==> src/rtl/decoder_pkg.sv <==
// rtl/decoder_pkg.sv - shared decode mode type and the per-channel address-to-code function
package decoder_pkg;

  typedef enum {DEC_ONEHOT = 0, DEC_THERMO = 1} dec_mode_e;

  localparam int MAX_BITS     = 8;
  localparam int MAX_OUT_BITS = 1 << MAX_BITS;

  // Callers narrow the result to their own OUT_BITS; bits above 1<<BITS are always zero.
  function automatic logic [MAX_OUT_BITS-1:0] dec_code(
    input logic [MAX_BITS-1:0] addr,
    input logic                en,
    input dec_mode_e           mode
  );
    logic [MAX_OUT_BITS-1:0] code;
    code = '0;
    for (int i = 0; i < MAX_OUT_BITS; i++) begin
      if (mode == DEC_ONEHOT) begin
        code[i] = en && (i == int'(addr));
      end else begin
        code[i] = en && (i <= int'(addr));
      end
    end
    return code;
  endfunction

endpackage

==> src/rtl/dec_skid_buffer.sv <==
// rtl/dec_skid_buffer.sv - two-entry valid/ready skid buffer with a registered s_tready
module dec_skid_buffer #(
  parameter int WIDTH = 8
) (
  input  logic             clk,
  input  logic             rst_n,
  input  logic [WIDTH-1:0] s_tdata,
  input  logic             s_tvalid,
  output logic             s_tready,
  output logic [WIDTH-1:0] m_tdata,
  output logic             m_tvalid,
  input  logic             m_tready
);

  logic [WIDTH-1:0] out_q;
  logic [WIDTH-1:0] skid_q;
  logic             out_vld_q;
  logic             skid_vld_q;
  logic             ready_q;
  logic             skid_vld_d;
  logic             accept;
  logic             load_out;

  assign accept   = s_tvalid & ready_q;
  assign load_out = !out_vld_q | m_tready;

  // The skid only fills when the output stage is stuck; any drain empties it.
  always_comb begin
    skid_vld_d = skid_vld_q;
    if (load_out) begin
      skid_vld_d = 1'b0;
    end else if (accept) begin
      skid_vld_d = 1'b1;
    end
  end

  always_ff @(posedge clk or negedge rst_n) begin
    if (!rst_n) begin
      out_q      <= '0;
      skid_q     <= '0;
      out_vld_q  <= 1'b0;
      skid_vld_q <= 1'b0;
      ready_q    <= 1'b1;
    end else begin
      skid_vld_q <= skid_vld_d;
      ready_q    <= !skid_vld_d;
      if (load_out) begin
        // A full skid implies ready_q=0, so the older skid beat never races a new accept.
        if (skid_vld_q) begin
          out_q     <= skid_q;
          out_vld_q <= 1'b1;
        end else if (accept) begin
          out_q     <= s_tdata;
          out_vld_q <= 1'b1;
        end else begin
          out_vld_q <= 1'b0;
        end
      end else if (accept) begin
        skid_q <= s_tdata;
      end
    end
  end

  assign s_tready = ready_q;
  assign m_tdata  = out_q;
  assign m_tvalid = out_vld_q;

endmodule

==> src/rtl/pipelined_onehot_decoder.sv <==
// rtl/pipelined_onehot_decoder.sv - multi-channel registered one-hot/thermometer decoder
// Decoded codes plus their OR-reduction are stored in a skid buffer, not the raw addresses.
module pipelined_onehot_decoder
  import decoder_pkg::*;
#(
  parameter  int BITS     = 3,
  parameter  int CHANNELS = 1,
  parameter  int MODE     = 0,
  localparam int OUT_BITS = 1 << BITS
) (
  input  logic                         clk,
  input  logic                         rst_n,
  input  logic                         in_valid,
  output logic                         in_ready,
  input  logic [CHANNELS*BITS-1:0]     in_addr,
  input  logic [CHANNELS-1:0]          in_en,
  output logic                         out_valid,
  input  logic                         out_ready,
  output logic [CHANNELS*OUT_BITS-1:0] out_y,
  output logic                         out_any
);

  localparam int WIDTH = CHANNELS * OUT_BITS + 1;

  if (BITS < 1) begin : g_bad_bits_lo
    $error("Bad BITS value %d", BITS);
  end
  if (BITS > 8) begin : g_bad_bits_hi
    $error("Bad BITS value %d", BITS);
  end
  if (CHANNELS < 1) begin : g_bad_channels
    $error("Bad CHANNELS value %d", CHANNELS);
  end
  if (MODE != 0 && MODE != 1) begin : g_bad_mode
    $error("Bad MODE value %d", MODE);
  end

  logic [CHANNELS*OUT_BITS-1:0] dec_y;
  logic [WIDTH-1:0]             m_tdata;

  for (genvar c = 0; c < CHANNELS; c++) begin : g_chan
    assign dec_y[c*OUT_BITS +: OUT_BITS] =
      OUT_BITS'(dec_code(MAX_BITS'(in_addr[c*BITS +: BITS]), in_en[c], dec_mode_e'(MODE)));
  end

  // out_any travels with its beat so a held output never needs recomputation.
  dec_skid_buffer #(
    .WIDTH(WIDTH)
  ) u_skid (
    .clk      (clk),
    .rst_n    (rst_n),
    .s_tdata  ({|dec_y, dec_y}),
    .s_tvalid (in_valid),
    .s_tready (in_ready),
    .m_tdata  (m_tdata),
    .m_tvalid (out_valid),
    .m_tready (out_ready)
  );

  assign out_y   = m_tdata[WIDTH-2:0];
  assign out_any = m_tdata[WIDTH-1];

endmodule

==> config.mk <==
export PLATFORM = ihp-sg13g2
export DESIGN_NAME = pipelined_onehot_decoder
export DESIGN_NICKNAME = d
export VERILOG_FILES = /design/src/rtl/decoder_pkg.sv /design/src/rtl/dec_skid_buffer.sv /design/src/rtl/pipelined_onehot_decoder.sv
export SDC_FILE = /design/constraint.sdc
export NUM_CORES = 1
export LEC_CHECK = 0
export ABC_AREA = 1
export BUFFER_PORTS_ARGS = -buffer_cell sg13g2_buf_4
export CORE_AREA = 20 20 83 86
export CTS_BUF_LIST = sg13g2_buf_4
export DETAILED_ROUTE_END_ITERATION = 7
export DIE_AREA = 0 0 103 106
export GPL_TIMING_DRIVEN = 0
export PLACE_DENSITY = 0.75
export SKIP_LAST_GASP = 1
export SLEW_MARGIN = 20
export SYNTH_ARGS = -nofsm -noshare
export SYNTH_HDL_FRONTEND = slang
export SYNTH_SLANG_ARGS = --single-unit
==> constraint.sdc <==
create_clock -name clk -period 0.9 [get_ports clk]
set_clock_uncertainty 0.05 [all_clocks]
set_input_delay 0.18 -clock clk [delete_from_list [all_inputs] [get_ports clk]]
set_output_delay 0.18 -clock clk [all_outputs]
set_load 0.1 [all_outputs]
==> flow_summary.toml, run 1 <==
[run_status]
status = "finished with violations"
violations = "setup timing"

[logic_synthesis]
ys_seq_elements = 21
synth-seq-area-share = 0.5354
yosys.area.top_type = "dfrbpq_1"
synth_cell_types = 17
syn_area_per_cell_um2 = 14.67
synthCells = 131
synth_top_area_frac = 0.5354
yosys_warnings = 1
syn_area_um2 = 1921
synth_area_leaders = "dfrbpq_1, nand2_1, nor2_1"
synth_nets = 139

[floorplan]
die_h_um = 106
die_w_um = 103
rows = 16
io_pins = 19
core_area_um2 = 3774
initial_core_util = 0.5091
fp.dieArea_um2 = 10920
tapCellCount = 0

[clock_network]
cts-root-buf = "buf_4"
ctsHoldBuffers = 0
cts_tree = "done"
cts_max_path_buffers = 2
numClockSinks = 21
clock_latency_ns = 0.20
htreeDepth = 2
clk_pin_slew_worst_paths_ns = 0.05
cts_made_buffers = 5

[timing]
clock.fmax_mhz = 1093
tightest_slew_ns = 0.2390
hold_viol = 0
setup_violations = 4
drv_fanout = 0
finalMaxSlewViolations = 0
rsz0062_at_grt = "yes"
slew_headroom = 0.9047
hold_slack_ns = 0.1431
fin_crit_sh = 1.017
period_minus_slack_ns = 0.9150
final_critical_path_setup_slack_ns = -0.01498

[place]
postPlaceCellArea_um2 = 2243
gp_congestion = 0.4924
dpl.hpwl_um = 2787
port_buffers = 18

[power]
seq_power_share = 0.535
p_leak_nw = 97.04
combPwrFrac = 0.317
max-vdd-ir-drop_uv = 16450
power_density_nw_per_um2 = 1180
switching_share = 0.3130
clock_power_share = 0.148
internal_power_w = 0.002036
p_switching_w = 0.0009279

[worst_setup_path]
r2r_end = "u_skid.m_tdata[7]"
worstPathCellList = "inv_4, nand2_2, buf_2, nand2_2, buf_1, nand3_1, nor2b_1, nor2_1"
crit_slowest_cell = "dfrbpq_2"
start_kind = "flop"
crit_type = "flop to flop"
cp.arrival_ns = 0.95
crit_path_max_incr_delay_ns = 0.20
r2r_start = "u_skid.s_tready"
cp-startpoint = "u_skid.s_tready"
crit_path_end = "u_skid.m_tdata[7]"
crit_fanout = 4
endpoint_kind = "flop"
r2r_slack_ns = -0.01
r2r_cells = 8
worstPathRequired_ns = 0.93
crit_path_frequent_cell = "nand2_2"

[finish]
final_common_cell = "nand2_1"
layout_common_cells = "nand2_1, buf_4, dfrbpq_1"
design_area_um2 = 2513
utilization = 0.6659
area_delta_synth_final_pct = 30.78
fill_cells = 188
drive_gt1_frac = 0.2686
antenna_cells = 0
nNetsFinal = 182

[route]
detail-route-antenna-nets = 0
drc = 0
drt_iter0_markers = 104
dr_total_vias = 1016
dr_wl_metal4_um = 136
wl_metal3_um = 1668
via_per_inst = 5.806
wl_metal2_um = 2242
wl_per_cell_um = 23.21
dr.pass1.iters = 4
wl_um = 4061

[job]
cap_violations = 0

[grt]
grt_usage = 0.05366
grt_pass1_vias = 995
grt_start_max_net_pins = 9
grt_pass1_wl_um = 6192
antenna_found_initial = 0
grt-ovfl-total = 0

[min_path]
hold_path_class = "primary input to flop"
hp-start = "in_en"
cell type report:
cell class	instances	area (µm²)	share of cell area
Clock inverter	3	16.33	0.006498
Sequential cell	21	1032	0.4108
Buffer	4	54.43	0.02166
Inverter	15	99.79	0.03971
Clock buffer	5	72.58	0.02888
Multi-Input combinational cell	91	760.2	0.3025
Timing Repair Buffer	36	477.2	0.1899
metrics by stage:
step | setup TNS (ns) | cells | setup slack, ns | total power (W)
2_1_floorplan | -0.05956 | 131 | -0.02475 | 0.002188
4_1_cts | 0 | 173 | 0.007180 | 0.002916
5_1_grt | -0.3663 | 175 | -0.07542 | 0.003069
6_report | -0.04073 | 175 | -0.01498 | 0.002964
3_5_place_dp | -4.777 | 157 | -0.3182 | 0.002446
3_3_place_gp | -0.08548 | 149 | -0.03170 | 0.002415
flip-flops by register name, summed over array words and instances, names as in the netlist:
name               cells
u_skid.skid_vld_q      1
u_skid.s_tready        1
u_skid.m_tdata         9
u_skid.m_tvalid        1
u_skid.skid_q          9
repair_timing:
| item | 4_1_cts | 5_1_grt |
|---|---|---|
| endpoints found under the setup margin | 19 | 17 |
| gates cloned | 0 | 0 |
| pin swaps | 2 | 3 |
| gates resized for setup | 9 | 12 |
| setup buffers | 8 | 4 |
cell usage after synthesis:
master	count
inv_1	13
buf_1	1
nand2b_1	4
buf_2	1
nand2_2	5
buf_8	1
inv_4	2
nand3_1	10
dfrbpq_1	21
buf_4	1
nand2_1	31
nor2_2	1
nor2b_1	6
a21oi_1	5
nor3_1	2
nor2_1	19
o21ai_1	8
cell families after synthesis:
logic type | count (synthesis) | synth area share
AND/OR/NAND/NOR | 78 | 0.3267
flip-flops | 21 | 0.5354
buffers and inverters | 19 | 0.07649
AO/OA/AOI/OAI | 13 | 0.06138
critical path, delay by kind of cell, from the launching register on:
family	cells	cell delay, ns
buffers and inverters	3	0.24
DFF	1	0.20
and+or+nand+nor	5	0.31
metal layers:
layer   GRT usage  share of wire  up-vias
Metal5          0         0.0034        -
Metal4          0          0.033        2
Metal3    0.07999           0.41       37
Metal2     0.1444           0.55      467
Metal1          -              -      510
power by group through the flow:
stage,logic [W],clock network (W),registers (W)
finish,0.000939,0.000439,0.00159
global route,0.000989,0.000483,0.00160
CTS,0.000890,0.000445,0.00158
detailed placement,0.000852,0,0.00159
global placement,0.000828,0,0.00159
floorplan,0.000229,0,0.00196
worst min-delay path by stage:
stage	to	slack, ns	cells past startpoint
4_1_cts	u_skid.skid_q[8]	0.14	3
2_1_floorplan	u_skid.m_tdata[0]	0.23	0
3_5_place_dp	u_skid.m_tdata[0]	0.24	2
5_1_grt	u_skid.skid_q[8]	0.16	3
3_3_place_gp	u_skid.m_tdata[8]	0.23	2
6_report	u_skid.skid_q[8]	0.14	3
Power figures use the tool's default switching activity.
==> run 2: changes to the inputs <==
- SYNTH_HIERARCHICAL: unset -> 1
==> run 2 against run 1 <==
The flow still finishes with violations (setup timing). Via count down 0.20%. Global-route usage increased by 0.23 points. Die area unchanged. Setup slack improved by 0.0054 ns.
==> flow_summary.toml, run 2 <==
[min_path]
min_to = "u_skid/skid_q[8]"
whs_path_depth = 3
hp-start = "in_en"
hold_path_class = "primary input to flop"

[power]
p_switching_w = 0.0006907
clock_power_share = 0.173
combPwrFrac = 0.257
power_density_nw_per_um2 = 955.6
max-vdd-ir-drop_uv = 12160
seq_power_share = 0.571
p_total_w = 0.002578
switching_share = 0.2679
p_leak_nw = 92.26
internal_power_w = 0.001888

[floorplan]
initial_core_util = 0.5135
tapCellCount = 0
rows = 16
fp.dieArea_um2 = 10920
die_w_um = 103
die_h_um = 106
io_pins = 19
core_area_um2 = 3774

[route]
wl_um = 3988
drc = 0
via_per_inst = 5.511
dr_total_vias = 1014
detail-route-antenna-nets = 0
drt_iter0_markers = 57
wl_per_cell_um = 21.67
dr.pass1.iters = 4

[clock_network]
clock_latency_ns = 0.20
ctsHoldBuffers = 0
htreeDepth = 2
cts-root-buf = "buf_4"
cts_tree = "done"
numClockSinks = 21
cts_made_buffers = 5
clk_pin_slew_worst_paths_ns = 0.05
cts_max_path_buffers = 2

[worst_setup_path]
r2r_start = "u_skid/s_tready"
r2r_cells = 9
worstPathCellList = "inv_4, nand2_2, buf_2, nand2_2, buf_8, nand2_2, buf_8, nand2_2, nand2_2"
crit_fanout = 8
r2r_slack_ns = -0.01
r2r_end = "u_skid/m_tdata[8]"
endpoint_kind = "flop"
crit_type = "flop to flop"
crit_path_max_incr_delay_ns = 0.20
start_kind = "flop"
worstPathRequired_ns = 0.93
cp.arrival_ns = 0.94
crit_slowest_cell = "dfrbpq_2"
crit_path_frequent_cell = "nand2_2"

[logic_synthesis]
ys_seq_elements = 21
synth_common_cells = "nand2_1, dfrbpq_1, nand2_2"
synth-seq-area-share = 0.5309
synth_top_area_frac = 0.5309
synth_nets = 142
syn_area_per_cell_um2 = 14.46
synth_cell_types = 15
syn_area_um2 = 1938
synthMostInstantiatedCell = "nand2_1"
yosys_warnings = 4
ys.flop_type = "dfrbpq_1"
synthCells = 134
synth_area_leaders = "dfrbpq_1, nand2_1, nand2_2"
yosys.area.top_type = "dfrbpq_1"

[timing]
tightest_slew_ns = 0.2420
clock.fmax_mhz = 1099
slew_headroom = 0.9035
period_minus_slack_ns = 0.9096
final_critical_path_setup_slack_ns = -0.009554
fin_tns_setup_ns = -0.009554
rsz0062_at_grt = "yes"
setup_violations = 1
fin_crit_sh = 1.011
finalMaxSlewViolations = 0
hold_viol = 0
drv_fanout = 0

[finish]
layout_common_cells = "nand2_1, nand2_2, buf_4"
design_area_um2 = 2698
fill_cells = 160
nNetsFinal = 191
area_delta_synth_final_pct = 39.23
final_cells = 184
drive_gt1_frac = 0.3804
antenna_cells = 0
final_common_cell = "nand2_1"

[place]
dpl.hpwl_um = 2686
place_inst = 162
gp_congestion = 0.5085
port_buffers = 18
postPlaceCellArea_um2 = 2277

[grt]
antenna_found_initial = 0
grt_usage = 0.05597
grt_pass1_wl_um = 6472
grt-ovfl-total = 0
grt_start_max_net_pins = 9
grt_pass1_vias = 1052

[run_status]
violations = "setup timing"
status = "finished with violations"

[job]
cap_violations = 0
## run 2: worst max path at each step
| stage | startpoint | cells past startpoint | slack [ns] | endpoint |
|---|---|---|---|---|
| floorplan | u_skid/m_tvalid | 5 | -0.07 | u_skid/skid_q[4] |
| global placement | out_ready | 7 | -0.05 | u_skid/skid_q[4] |
| detailed placement | u_skid/skid_vld_q | 9 | -0.37 | u_skid/m_tdata[4] |
| CTS | u_skid/s_tready | 9 | 0.003 | u_skid/skid_q[3] |
| global route | u_skid/s_tready | 8 | -0.06 | u_skid/m_tdata[4] |
| finish | u_skid/s_tready | 9 | -0.01 | u_skid/m_tdata[8] |
## run 2: area by class of cell
type                            count  area, µm²  area share
Timing Repair Buffer               43      586.1      0.2172
Buffer                              3      76.20     0.02824
Sequential cell                    21       1034      0.3833
Multi-Input combinational cell     94      809.2      0.2999
Inverter                           15      103.4     0.03833
Clock buffer                        5      72.58     0.02690
Clock inverter                      3      16.33    0.006052
## run 2: through the flow
| stage | hold slack (ns) | setup WS [ns] | utilization |
|---|---|---|---|
| global route | 0.1464 | -0.06304 | 0.7149 |
| finish | 0.1222 | -0.009554 | 0.7149 |
| CTS | 0.1347 | 0.003332 | 0.6755 |
| detailed placement | 0.2331 | -0.3683 | 0.6034 |
| global placement | 0.2284 | -0.05011 | 0.5841 |
| floorplan | 0.2192 | -0.07156 | - |
## run 2: cells by family (layout without fill, tap and decap cells)
logic type	Yosys count	after routing	synth area share
buffers and inverters	19	69	0.07772
and+or+nand+nor	83	83	0.3399
AOI/OAI and AO/OA	11	11	0.05150
DFF	21	21	0.5309
## run 2: repair_timing
| item | in CTS | in global routing |
|---|---|---|
| setup buffers | 11 | 5 |
| gates resized for setup | 21 | 23 |
| endpoints found under the setup margin | 21 | 18 |
| gates cloned | 0 | 0 |
| pin swaps | 2 | 9 |
## run 2: power groups by stage
| stage | combinational, W | clock (W) | sequential, W |
|---|---|---|---|
| after floorplan | 0.000162 | 0 | 0.00167 |
| after global placement | 0.000502 | 0 | 0.00147 |
| after detailed placement | 0.000530 | 0 | 0.00148 |
| after CTS | 0.000604 | 0.000439 | 0.00147 |
| after global routing | 0.000709 | 0.000485 | 0.00148 |
| final | 0.000662 | 0.000445 | 0.00147 |
## run 2: per-layer routing
layer   vias up  routed length [µm]  track usage
Metal1      531                   -            -
Metal2      459                2187       0.1572
Metal3       24                1669      0.07867
Metal4        0                 132            0
Metal5        -                   0            0
## run 2: worst max-delay path, delay by kind of cell, from the launching register on
kind | cells | cell delay, ns
buf+inv | 4 | 0.30
flops | 1 | 0.20
simple gates | 5 | 0.26
